File: config.mk
export PLATFORM = ihp-sg13g2
export DESIGN_NAME = perceptron_ctrl
export DESIGN_NICKNAME = d
export VERILOG_FILES = /design/src/rtl/perceptron_pkg.sv /design/src/rtl/perceptron_serializer.sv /design/src/rtl/perceptron_ctrl.sv
export SDC_FILE = /design/constraint.sdc
export NUM_CORES = 1
export LEC_CHECK = 0
export BUFFER_PORTS_ARGS = -buffer_cell sg13g2_buf_4
export CAP_MARGIN = 20
export CORE_MARGIN = 20
export CORE_UTILIZATION = 51
export DETAILED_ROUTE_END_ITERATION = 7
export HOLD_SLACK_MARGIN = 0.1
export PLACE_DENSITY = 0.81
export SETUP_SLACK_MARGIN = 0.1
export SLEW_MARGIN = 25
export SYNTH_ARGS = -nofsm -noshare
export SYNTH_HDL_FRONTEND = slang
export SYNTH_SLANG_ARGS = --single-unit
File: constraint.sdc
create_clock -name clk -period 1.37 [get_ports clk]
set_clock_uncertainty 0.05 [all_clocks]
set_input_delay 0.137 -clock clk [delete_from_list [all_inputs] [get_ports clk]]
set_output_delay 0.137 -clock clk [all_outputs]
set_load 0.1 [all_outputs]
File: src/rtl/perceptron_pkg.sv
// rtl/perceptron_pkg.sv - shared state encoding and shift-select codes for perceptron_ctrl
//
// Purpose: types and constants used by the controller and its serializer.
//   state_t       : controller FSM states
//   SEL_*         : datapath shift-select codes driven on W1W0b_en_o
//   is_load_state : true while a weight word is being shifted out
package perceptron_pkg;

  typedef enum logic [2:0] {
    ST_IDLE    = 3'd0,
    ST_LOAD_B  = 3'd1,
    ST_LOAD_W0 = 3'd2,
    ST_LOAD_W1 = 3'd3,
    ST_RUN     = 3'd4
  } state_t;

  localparam logic [1:0] SEL_HOLD = 2'b00;
  localparam logic [1:0] SEL_B    = 2'b01;
  localparam logic [1:0] SEL_W0   = 2'b10;
  localparam logic [1:0] SEL_W1   = 2'b11;

  function automatic logic is_load_state(input state_t s);
    return (s == ST_LOAD_B) || (s == ST_LOAD_W0) || (s == ST_LOAD_W1);
  endfunction

endpackage

File: src/rtl/perceptron_serializer.sv
// rtl/perceptron_serializer.sv - parallel-load MSB-first shift register with bit counter
//
// Purpose: holds one WIDTH-bit word and presents it one bit per shift cycle,
// MSB first, flagging the cycle in which the last bit is on the output.
// Ports:
//   clk, reset : clock, synchronous active-high reset
//   load, data : parallel load of a new word (wins over shift), clears counter
//   shift      : advance one bit this cycle
//   msb        : current serial bit
//   done       : last bit of the word is being presented and shifted this cycle
module perceptron_serializer #(
  parameter int WIDTH = 8
) (
  input  logic             clk,
  input  logic             reset,
  input  logic             load,
  input  logic             shift,
  input  logic [WIDTH-1:0] data,
  output logic             msb,
  output logic             done
);

  localparam int CW = $clog2(WIDTH);
  localparam logic [CW-1:0] LAST = CW'(WIDTH - 1);

  logic [WIDTH-1:0] sr;
  logic [CW-1:0]    cnt;

  assign msb  = sr[WIDTH-1];
  assign done = shift && (cnt == LAST);

  always_ff @(posedge clk) begin
    if (reset) begin
      sr  <= '0;
      cnt <= '0;
    end else if (load) begin
      sr  <= data;
      cnt <= '0;
    end else if (shift) begin
      sr  <= {sr[WIDTH-2:0], 1'b0};
      cnt <= done ? '0 : cnt + CW'(1);
    end
  end

endmodule

File: src/rtl/perceptron_ctrl.sv
// rtl/perceptron_ctrl.sv - weight loader and sample sequencer for the perceptron datapath
//
// Purpose: accepts a weight set, shifts bias, W0, W1 MSB first into the
// datapath, then streams sample pairs and returns a valid-qualified decision.
// Ports:
//   clk, reset                         : clock, synchronous active-high reset
//   load_valid_i/load_ready_o, load_*  : weight-set handshake and words
//   sample_valid_i/sample_ready_o, x*  : sample-pair handshake and inputs
//   W1W0b_en_o, b_o, W0_o, W1_o        : datapath shift select and serial bit
//   X0_o, X1_o                         : sample pass-through to datapath
//   en_in_path_o, en_out_path_o        : datapath input/output register enables
//   Y_i, y_valid_o, y_o                : datapath decision and qualified output
//   weights_loaded_o                   : a complete weight set is in the datapath
module perceptron_ctrl
  import perceptron_pkg::*;
#(
  parameter int WIDTH = 8
) (
  input  logic             clk,
  input  logic             reset,
  input  logic             load_valid_i,
  output logic             load_ready_o,
  input  logic [WIDTH-1:0] load_b_i,
  input  logic [WIDTH-1:0] load_w0_i,
  input  logic [WIDTH-1:0] load_w1_i,
  input  logic             sample_valid_i,
  output logic             sample_ready_o,
  input  logic [WIDTH-1:0] sample_x0_i,
  input  logic [WIDTH-1:0] sample_x1_i,
  output logic [1:0]       W1W0b_en_o,
  output logic             b_o,
  output logic             W0_o,
  output logic             W1_o,
  output logic [WIDTH-1:0] X0_o,
  output logic [WIDTH-1:0] X1_o,
  output logic             en_in_path_o,
  output logic             en_out_path_o,
  input  logic             Y_i,
  output logic             y_valid_o,
  output logic             y_o,
  output logic             weights_loaded_o
);

  state_t           state;
  logic [1:0]       sel_q;
  logic             loaded_q;
  logic             en_out_q;
  logic             y_valid_q;
  logic [WIDTH-1:0] hold_w0;
  logic [WIDTH-1:0] hold_w1;

  logic             load_hs;
  logic             sample_hs;
  logic             ser_load;
  logic             ser_shift;
  logic             ser_done;
  logic             ser_msb;
  logic [WIDTH-1:0] ser_data;

  // A reload in RUN must not disturb a sample whose output register update
  // is still pending, and never competes with a sample offered this cycle.
  assign load_ready_o   = !reset && ((state == ST_IDLE) ||
                          ((state == ST_RUN) && !en_out_q && !sample_valid_i));
  assign sample_ready_o = !reset && (state == ST_RUN);
  assign load_hs        = load_valid_i && load_ready_o;
  assign sample_hs      = sample_valid_i && sample_ready_o;

  assign ser_shift = is_load_state(state);

  // The next word is loaded in the same cycle the previous one finishes so
  // the three words leave back to back without a gap.
  always_comb begin
    ser_load = 1'b0;
    ser_data = load_b_i;
    if (load_hs) begin
      ser_load = 1'b1;
      ser_data = load_b_i;
    end else if (ser_done && (state == ST_LOAD_B)) begin
      ser_load = 1'b1;
      ser_data = hold_w0;
    end else if (ser_done && (state == ST_LOAD_W0)) begin
      ser_load = 1'b1;
      ser_data = hold_w1;
    end
  end

  perceptron_serializer #(.WIDTH(WIDTH)) u_ser (
    .clk   (clk),
    .reset (reset),
    .load  (ser_load),
    .shift (ser_shift),
    .data  (ser_data),
    .msb   (ser_msb),
    .done  (ser_done)
  );

  always_ff @(posedge clk) begin
    if (reset) begin
      state     <= ST_IDLE;
      sel_q     <= SEL_HOLD;
      loaded_q  <= 1'b0;
      en_out_q  <= 1'b0;
      y_valid_q <= 1'b0;
      hold_w0   <= '0;
      hold_w1   <= '0;
    end else begin
      en_out_q  <= sample_hs;
      y_valid_q <= en_out_q;
      case (state)
        ST_IDLE, ST_RUN: begin
          if (load_hs) begin
            hold_w0  <= load_w0_i;
            hold_w1  <= load_w1_i;
            state    <= ST_LOAD_B;
            sel_q    <= SEL_B;
            loaded_q <= 1'b0;
          end
        end
        ST_LOAD_B: begin
          if (ser_done) begin
            state <= ST_LOAD_W0;
            sel_q <= SEL_W0;
          end
        end
        ST_LOAD_W0: begin
          if (ser_done) begin
            state <= ST_LOAD_W1;
            sel_q <= SEL_W1;
          end
        end
        ST_LOAD_W1: begin
          if (ser_done) begin
            state    <= ST_RUN;
            sel_q    <= SEL_HOLD;
            loaded_q <= 1'b1;
          end
        end
        default: begin
          state <= ST_IDLE;
          sel_q <= SEL_HOLD;
        end
      endcase
    end
  end

  assign W1W0b_en_o       = sel_q;
  assign b_o              = ser_msb;
  assign W0_o             = ser_msb;
  assign W1_o             = ser_msb;
  assign X0_o             = sample_x0_i;
  assign X1_o             = sample_x1_i;
  assign en_in_path_o     = sample_hs;
  assign en_out_path_o    = en_out_q;
  assign y_valid_o        = y_valid_q;
  // Y_i is already registered by the datapath, so it is forwarded directly.
  assign y_o              = y_valid_q & Y_i;
  assign weights_loaded_o = loaded_q;

endmodule

==> results of run 1 <==
metal layers:
layer	up-vias	global-route usage	wire length [microns]
Metal5	-	0	0
Metal4	0	0.0006515	99
Metal3	25	0.1025	2747
Metal2	723	0.1808	3956
Metal1	919	-	-
cell usage in the layout, fill, tap and decap left out, drive strengths merged:
cell type,count
buf,78
nand2,38
tiehi,33
dfrbpq,33
a21oi,19
dlygate4sd3,19
nor2,11
inv,10
nor2b,10
o21ai,9
or3,8
and2,8
nand3,7
a221oi,7
mux2,7
nand3b,7
nor3,6
xor2,3
nor4,3
xnor2,2
nand2b,2
a21o,1
kinds of logic after synthesis:
kind of cell,share of synthesized area
buffers and inverters,0.09942
DFF,0.4687
and+or+nand+nor,0.2651
xor gates and xnor gates,0.02104
muxes,0.03682
other,0.002104
AOI/OAI and AO/OA,0.1068
metrics by stage:
| stage | utilization | TNS, ns | worst slack (ns) | total power, W |
|---|---|---|---|---|
| after floorplan | - | -0.2535 | -0.2466 | 0.001624 |
| after global placement | 0.6462 | 0 | 0.1040 | 0.001599 |
| after detailed placement | 0.6462 | 0 | 0.1048 | 0.001603 |
| after CTS | 0.7244 | 0 | 0.1074 | 0.002126 |
| after global routing | 0.7291 | 0 | 0.09173 | 0.002197 |
| final | 0.7291 | 0 | 0.1816 | 0.002122 |
sequential cells by signal (all words and copies together), names as in the netlist:
name	cells
W1W0b_en_o	2
en_out_path_o	1
hold_w0	8
hold_w1	8
state	1
u_ser.cnt	3
u_ser.sr	8
weights_loaded_o	1
y_valid_o	1
power breakdown:
part / total (W) / internal, W / switching, W
registers: 0.00137 / 0.00135 / 0.0000167
logic: 0.000257 / 0.000132 / 0.000125
clock network: 0.000496 / 0.000256 / 0.000240
path summary, 6_finish.rpt:
| path | end | slack (ns) | cells after the start | from |
|---|---|---|---|---|
| worst min register to register | hold_w1[3] | 0.25 | 2 | hold_w1[3] |
| worst min-delay path | u_ser.sr[2] | 0.15 | 4 | load_b_i[2] |
| worst max-delay path | u_ser.sr[7] | 0.18 | 6 | W1W0b_en_o[0] |
| worst max register to register | u_ser.sr[7] | 0.18 | 6 | W1W0b_en_o[0] |
critical path, cell delays in order (launching register included):
cell and delay [ns]:
dfrbpq_2 0.24, xor2_1 0.14, nand3_1 0.13, and2_2 0.17
buf_8 0.10, or3_1 0.14, o21ai_1 0.09
area by class of cell:
cell class / instances / share of cell area
sequential: 33 / 0.3442
multi-input combinational: 148 / 0.3250
timing repair buffer: 88 / 0.2397
tie: 33 / 0.05071
clock buffer: 9 / 0.02766
clock inverter: 7 / 0.008068
inverter: 3 / 0.004610
timing repair:
item,CTS,global route
resized for setup,2,6
pin swaps,1,3
endpoints found under the hold margin,18,0
hold buffers,19,0
setup endpoints to repair,4,11
setup buffers,3,2
gates cloned,0,0
==> results_dict.tcl, run 1 <==
set metrics [dict create \
    clkSinkCount 33 \
    final_nets 361 \
    hold_class "in2reg" \
    clkTransAtPathRegs_ns 0.04 \
    ys_seq_area_frac 0.4687 \
    instances_no_fill 321 \
    start_kind "flop" \
    grt_overflow 0 \
    numCtsBuffers 9 \
    taps 0 \
    drive_above_1_share 0.2555 \
    rsz0062_at_grt "true" \
    max_slew_margin 0.9278 \
    path_class "reg2reg" \
    ios 73 \
    netlist_area_sq_mm 0.003449 \
    routed-via-count 1667 \
    ys_types 27 \
    die_height_microns 122.2 \
    ff_latch_area_sq_mm 0.001626 \
    maxCapViolCount 0 \
    drc 0 \
    finalCritPeriodShare 0.8675 \
    postPlaceCellArea_sq_mm 0.004186 \
    avgRoutedWirePerCell_microns 21.19 \
    grt_antenna_before_repair 0 \
    power.density_mw_per_mm2 449.3 \
    clock_tree.root_cell "buf_4" \
    drt-total-wl_mm 6.803 \
    ys.flop_type "dfrbpq_1" \
    dpl.cell_count 281 \
    grt_pass1_wl_mm 11.20 \
    clk_latency_ns 0.22 \
    drt-initial-drc-count 72 \
    num_antenna_cells 0 \
    yosysMostFrequentCell "nand2_1" \
    htreeDepth 3 \
    crit_required_ns 1.41 \
    syn_area_per_cell_sq_um 15.54 \
    endpoint_kind "flop" \
    setup_viol 0 \
    status "finished clean" \
    grtUsageTotal 0.06856 \
    die_w_microns 122.2 \
    hold_ws_ns 0.1488 \
    peakVddDrop_mv 3.620 \
    min_period_ns 1.188 \
    synth_top_area_share 0.4687 \
    worst_slew_pin_slew_ns 0.1811 \
    firstDrtPassIters 4 \
    grt_max_degree 9 \
    die-area_sq_mm 0.01494 \
    synth.area.top_cells "dfrbpq_1 47%, nand2_1 8.0%, buf_1 5.7%" \
    drv_fanout 0 \
    avgViaCountPerCell 5.193 \
    final_area_sq_mm 0.004723 \
    rows 21 \
    first_global_vias 1882 \
    leakage_nw 145.3 \
    yosys.area.top_type "dfrbpq_1" \
    cp.arrival_ns 1.22 \
    clockBufferDepth 2 \
    cts_tree "done" \
    port-buffer-count 40 \
    gp_congestion 0.4991 \
    syn_to_final_growth_pct 36.93 \
    multi_input_area_sq_mm 0.001535 \
    ys_seq_elements 33 \
    hold_viol 0 \
    place_hpwl_mm 5.120 \
    drtAntennaViolNets 0 \
    synth_commonest_cells "38 x nand2_1, 33 x dfrbpq_1, 27 x buf_1" \
    fillerInstances 294 \
    coreArea_sq_mm 0.006477 \
    path_max_fanout 8 \
    start_util 0.5325 \
    fmax_mhz 841.4 \
    yosys_warnings 1 \
    netlist_instances 222 \
    slew_violations 0 \
]
(Power assumes the default switching activity.)
==> run 2, diff against run 1 <==
--- a/config.mk
+++ b/config.mk
@@ -8,10 +8,11 @@
 export BUFFER_PORTS_ARGS = -buffer_cell sg13g2_buf_4
 export CAP_MARGIN = 20
 export CORE_MARGIN = 20
-export CORE_UTILIZATION = 51
+export CORE_UTILIZATION = 50
 export DETAILED_ROUTE_END_ITERATION = 7
 export HOLD_SLACK_MARGIN = 0.1
-export PLACE_DENSITY = 0.81
+export PLACE_DENSITY = 0.8
+export REMOVE_ABC_BUFFERS = 1
 export SETUP_SLACK_MARGIN = 0.1
 export SLEW_MARGIN = 25
 export SYNTH_ARGS = -nofsm -noshare
==> run 2 against run 1 <==
Against the previous run:
- critical path depth unchanged
- highest routed layer is now Metal5
- fmax up 0.60%
- clock-buffer cell count unchanged
- design area down 2.1%
- via count down 1.1%
- final cell count down 2.5%
- combinational power down 2%
- global-route usage down 0.54 points
==> results_dict.tcl, run 2 (synthesis gave the netlist of run 1 again) <==
set metrics [dict create \
    taps 0 \
    final_nets 353 \
    crit_start "u_ser.cnt[1]" \
    drive_above_1_share 0.2300 \
    die_w_microns 123.1 \
    rsz0062_at_grt "true" \
    grt_pass1_wl_mm 10.43 \
    slew_violations 0 \
    slowest_delay_ns 0.24 \
    leakage_nw 152.3 \
    clkSinkCount 33 \
    place_hpwl_mm 5.008 \
    clk_latency_ns 0.23 \
    layout_commonest_cell "buf_4" \
    ios 73 \
    endpoint_kind "flop" \
    grtUsageTotal 0.06317 \
    gp_congestion 0.4998 \
    path_delay_family "simple AND/OR/NAND/NOR gates" \
    clockBufferDepth 2 \
    utilization 0.7057 \
    coreArea_sq_mm 0.006554 \
    finalCritPeriodShare 0.8623 \
    syn_to_final_growth_pct 34.09 \
    grt_antenna_before_repair 0 \
    die-area_sq_mm 0.01514 \
    top_regs "hold_w0 (8), hold_w1 (8), u_ser.sr (8)" \
    drtAntennaViolNets 0 \
    maxCapViolCount 0 \
    drv_fanout 0 \
    power.density_mw_per_mm2 458.2 \
    die_height_microns 123.1 \
    max_slew_margin 0.9100 \
    worstReg2RegStart "u_ser.cnt[1]" \
    avgRoutedWirePerCell_microns 21.36 \
    ff2ff_setup_slack_ns 0.19 \
    crit_chain "nand3_1 -> nor4_2 -> buf_4 -> nor2b_2 -> a221oi_1 -> o21ai_1" \
    final_cell_mix "51 x buf_4, 38 x nand2_1, 33 x tiehi" \
    min_period_ns 1.181 \
    rows 21 \
    peakVddDrop_mv 3.331 \
    grt_max_degree 9 \
    port-buffer-count 40 \
    cp.arrival_ns 1.24 \
    crit_cells 6 \
    path_max_fanout 8 \
    clock_tree.root_cell "buf_4" \
    htreeDepth 3 \
    status "finished clean" \
    crit_path_end "u_ser.sr[5]" \
    worst_slew_pin_slew_ns 0.2258 \
    avgViaCountPerCell 5.265 \
    first_global_vias 1689 \
    drt-total-wl_mm 6.685 \
    setup_viol 0 \
    grt_overflow 0 \
    path_class "reg2reg" \
    crit_required_ns 1.43 \
    hold_class "in2reg" \
    routed-via-count 1648 \
    worst-r2r-cell-count 6 \
    clkTransAtPathRegs_ns 0.04 \
    fillerInstances 310 \
    reg2reg_to "u_ser.sr[5]" \
    crit_buf_inv 1 \
    drc 0 \
    finalSetupTns_ns 0 \
    fmax_mhz 846.5 \
    start_kind "flop" \
    numCtsBuffers 9 \
    hold_viol 0 \
    drt-initial-drc-count 105 \
    cpMaxStageDelayCell "nor4_2" \
    start_util 0.5263 \
    num_antenna_cells 0 \
    firstDrtPassIters 4 \
    cts_tree "done" \
]
run 2: worst min path at each step:
| stage | from | to | slack, ns | depth (start not counted) |
|---|---|---|---|---|
| 3_3_place_gp | sample_x0_i[0] | X0_o[0] | 0.23 | 0 |
| 6_report | load_b_i[7] | u_ser.sr[7] | 0.14 | 4 |
| 2_1_floorplan | reset | hold_w0[0] | 0.14 | 1 |
| 3_5_place_dp | sample_x0_i[0] | X0_o[0] | 0.23 | 0 |
| 4_1_cts | reset | u_ser.sr[6] | 0.10 | 3 |
| 5_1_grt | load_b_i[7] | u_ser.sr[7] | 0.14 | 4 |
run 2: what timing repair did:
action	in CTS	in global routing
endpoints found under the hold margin	19	2
endpoints found under the setup margin	5	22
setup buffers	1	1
pin swaps	1	3
hold buffers	19	1
gates resized for setup	1	12
run 2: cell type report:
type,instances,area [sq um],area share
Sequential cell,33,1628,0.3519
Timing Repair Buffer,80,1076,0.2326
Clock inverter,7,38.10,0.008239
Inverter,3,16.33,0.003531
Tie cell,33,239.5,0.05178
Clock buffer,9,130.6,0.02825
Multi-Input combinational cell,148,1497,0.3237
run 2: power by group:
part           switching (W)  total (W)  internal (W)
registers          0.0000153    0.00137       0.00135
logic               0.000120   0.000251      0.000131
clock network       0.000245   0.000500      0.000256
run 2: routing by layer:
metal | routed length [microns] | share of wire | global-route usage
Metal2 | 3910 | 0.58 | 0.1780
Metal3 | 2667 | 0.40 | 0.08629
Metal4 | 81 | 0.012 | 0.0003075
Metal5 | 25 | 0.0037 | 0
run 2: worst min-delay path: stages:
cell and delay, ns:
buf_4 0.06, nor2b_1 0.06, a221oi_1 0.06, o21ai_1 0.06
run 2: per-stage QoR:
| step | power, W | worst slack [ns] | hold WS (ns) | cell area [sq um] | std cells |
|---|---|---|---|---|---|
| detailed placement | 0.001594 | 0.09678 | 0.2265 | 4079 | 275 |
| CTS | 0.002129 | 0.06793 | 0.1010 | 4576 | 311 |
| floorplan | 0.001497 | -1.314 | 0.1397 | 3355 | 217 |
| global placement | 0.001591 | 0.1483 | 0.2265 | 4079 | 275 |
| global route | 0.002200 | 0.08043 | 0.1374 | 4625 | 313 |
| finish | 0.002119 | 0.1886 | 0.1380 | 4625 | 313 |
==> run 3, diff against run 2 <==
==> constraint.sdc (replaced) <==
create_clock -name clk -period 1.37 [get_ports clk]
set_clock_uncertainty 0.05 [all_clocks]
set_input_delay 0.0685 -clock clk [delete_from_list [all_inputs] [get_ports clk]]
set_output_delay 0.0685 -clock clk [all_outputs]
set_load 0.1 [all_outputs]
==> run 3 against run 2 <==
Against the previous run:
- sequential share of layout area fell by 3.0 points
- final cell count rose by 9.3%
- non-clock buffer count rose by 29
- first-iteration DRC count fell by 55%
- utilization rose by 6.2 points
- global-route usage rose by 1.3 points
- clock power fell by 2%
- critical endpoint is now u_ser.sr[0]
- largest cell class unchanged
- highest routed layer unchanged
==> results_dict.tcl, run 3 (synthesis gave the netlist of run 1 again) <==
set metrics [dict create \
    routed-via-count 1832 \
    path_max_fanout 6 \
    clk_latency_ns 0.22 \
    power.density_mw_per_mm2 445.4 \
    hold_viol 0 \
    place_hpwl_mm 4.997 \
    power_frac_comb 0.171 \
    swShare 0.2087 \
    setup_viol 0 \
    htreeDepth 3 \
    worst_slew_pin_slew_ns 0.4610 \
    top_regs "hold_w0 (8), hold_w1 (8), u_ser.sr (8)" \
    avgRoutedWirePerCell_microns 24.25 \
    rsz0062_at_grt "true" \
    port-buffer-count 40 \
    p_total_w 0.002242 \
    drtAntennaViolNets 0 \
    finalCritPeriodShare 0.9216 \
    clockBufferDepth 2 \
    power.internal_w 0.001774 \
    status "finished clean" \
    coreArea_sq_mm 0.006554 \
    grt_antenna_before_repair 0 \
    peakVddDrop_mv 5.843 \
    drt-total-wl_mm 8.294 \
    taps 0 \
    p_seq_frac 0.610 \
    cp.arrival_ns 1.32 \
    final_cell_mix "51 x buf_4, 40 x dlygate4sd3_1, 38 x nand2_1" \
    drt-initial-drc-count 47 \
    num_antenna_cells 0 \
    numCtsBuffers 9 \
    clkTransAtPathRegs_ns 0.04 \
    grt_pass1_wl_mm 12.34 \
    die_height_microns 123.1 \
    layout_commonest_cell "buf_4" \
    first_global_vias 1877 \
    p_switching_w 0.0004679 \
    start_util 0.5263 \
    rows 21 \
    fmax_mhz 792.0 \
    die_w_microns 123.1 \
    gp_congestion 0.4979 \
    firstDrtPassIters 4 \
    avgViaCountPerCell 5.357 \
    syn_to_final_growth_pct 45.92 \
    min_period_ns 1.263 \
    path_class "reg2reg" \
    crit_required_ns 1.43 \
    maxCapViolCount 0 \
    max_slew_margin 0.8162 \
    start_kind "flop" \
    grt_overflow 0 \
    die-area_sq_mm 0.01514 \
    final_nets 382 \
    clock_tree.root_cell "buf_4" \
    leakage_nw 137.7 \
    finalSetupTns_ns 0 \
    hold_class "in2reg" \
    endpoint_kind "flop" \
    grtUsageTotal 0.07568 \
    drv_fanout 0 \
    cts_tree "done" \
    drc 0 \
    drive_above_1_share 0.2105 \
    slew_violations 0 \
    ios 73 \
    power.share.clock 0.219 \
    clkSinkCount 33 \
    grt_max_degree 9 \
]
run 3: cell count changes in the layout (fill, tap and decap cells not counted), sizes merged:
| cell | delta |
|---|---|
| dlygate4sd3 | +20 |
| buf | +9 |
run 3: routing by layer:
layer / up-vias / GRT usage / wire length, microns
Metal5: - / 0.001407 / 52
Metal4: 6 / 0.01292 / 452
Metal3: 48 / 0.09460 / 2933
Metal2: 821 / 0.2106 / 4855
Metal1: 957 / - / -
run 3: what timing repair did:
item	CTS	global route
resized for setup	5	7
endpoints found under the hold margin	40	0
hold buffers	40	0
setup buffers	0	7
pin swaps	0	3
setup endpoints to repair	3	20
run 3: layout make-up:
class                      instances  area, sq um
clock buffer                       9        130.6
inverter                           3        16.33
timing repair buffer             109         1488
sequential                        33         1622
multi-input combinational        148         1499
clock inverter                     7        38.10
tie                               33        239.5
fill                             275         1520
run 3: power by group through the flow:
stage,Combinational (W),Clock (W),Sequential (W)
after floorplan,0.0000952,0,0.00140
after global placement,0.000212,0,0.00138
after detailed placement,0.000214,0,0.00138
after CTS,0.000374,0.000497,0.00137
after global routing,0.000405,0.000555,0.00137
final,0.000384,0.000490,0.00137
run 3: worst paths after layout:
path	endpoint	slack, ns	cells after the start	start
hold / removal	hold_w0[3]	0.11	4	load_valid_i
setup / recovery	u_ser.sr[0]	0.11	7	u_ser.cnt[0]
hold reg to reg	y_valid_o	0.24	1	en_out_path_o
setup reg to reg	u_ser.sr[0]	0.11	7	u_ser.cnt[0]
run 3: stage by stage:
step / setup slack (ns) / hold slack, ns / area (sq um) / std cells / utilization
2_1_floorplan: -1.246 / 0.07122 / 3355 / 217 / -
3_3_place_gp: 0.1410 / 0.08952 / 4122 / 279 / 0.6290
3_5_place_dp: 0.1153 / 0.08952 / 4122 / 279 / 0.6290
4_1_cts: 0.1079 / 0.1168 / 4968 / 335 / 0.7580
5_1_grt: 0.04669 / 0.1031 / 5033 / 342 / 0.7680
6_report: 0.1074 / 0.1126 / 5033 / 342 / 0.7680
run 3: worst max-delay path, stage by stage, from the launching register on:
cell and delay, ns:
dfrbpq_1 0.22, nand3_1 0.20, nor4_2 0.16, buf_2 0.14, buf_1 0.10, nand2b_1 0.07, nand3_1 0.09, a21o_1 0.12
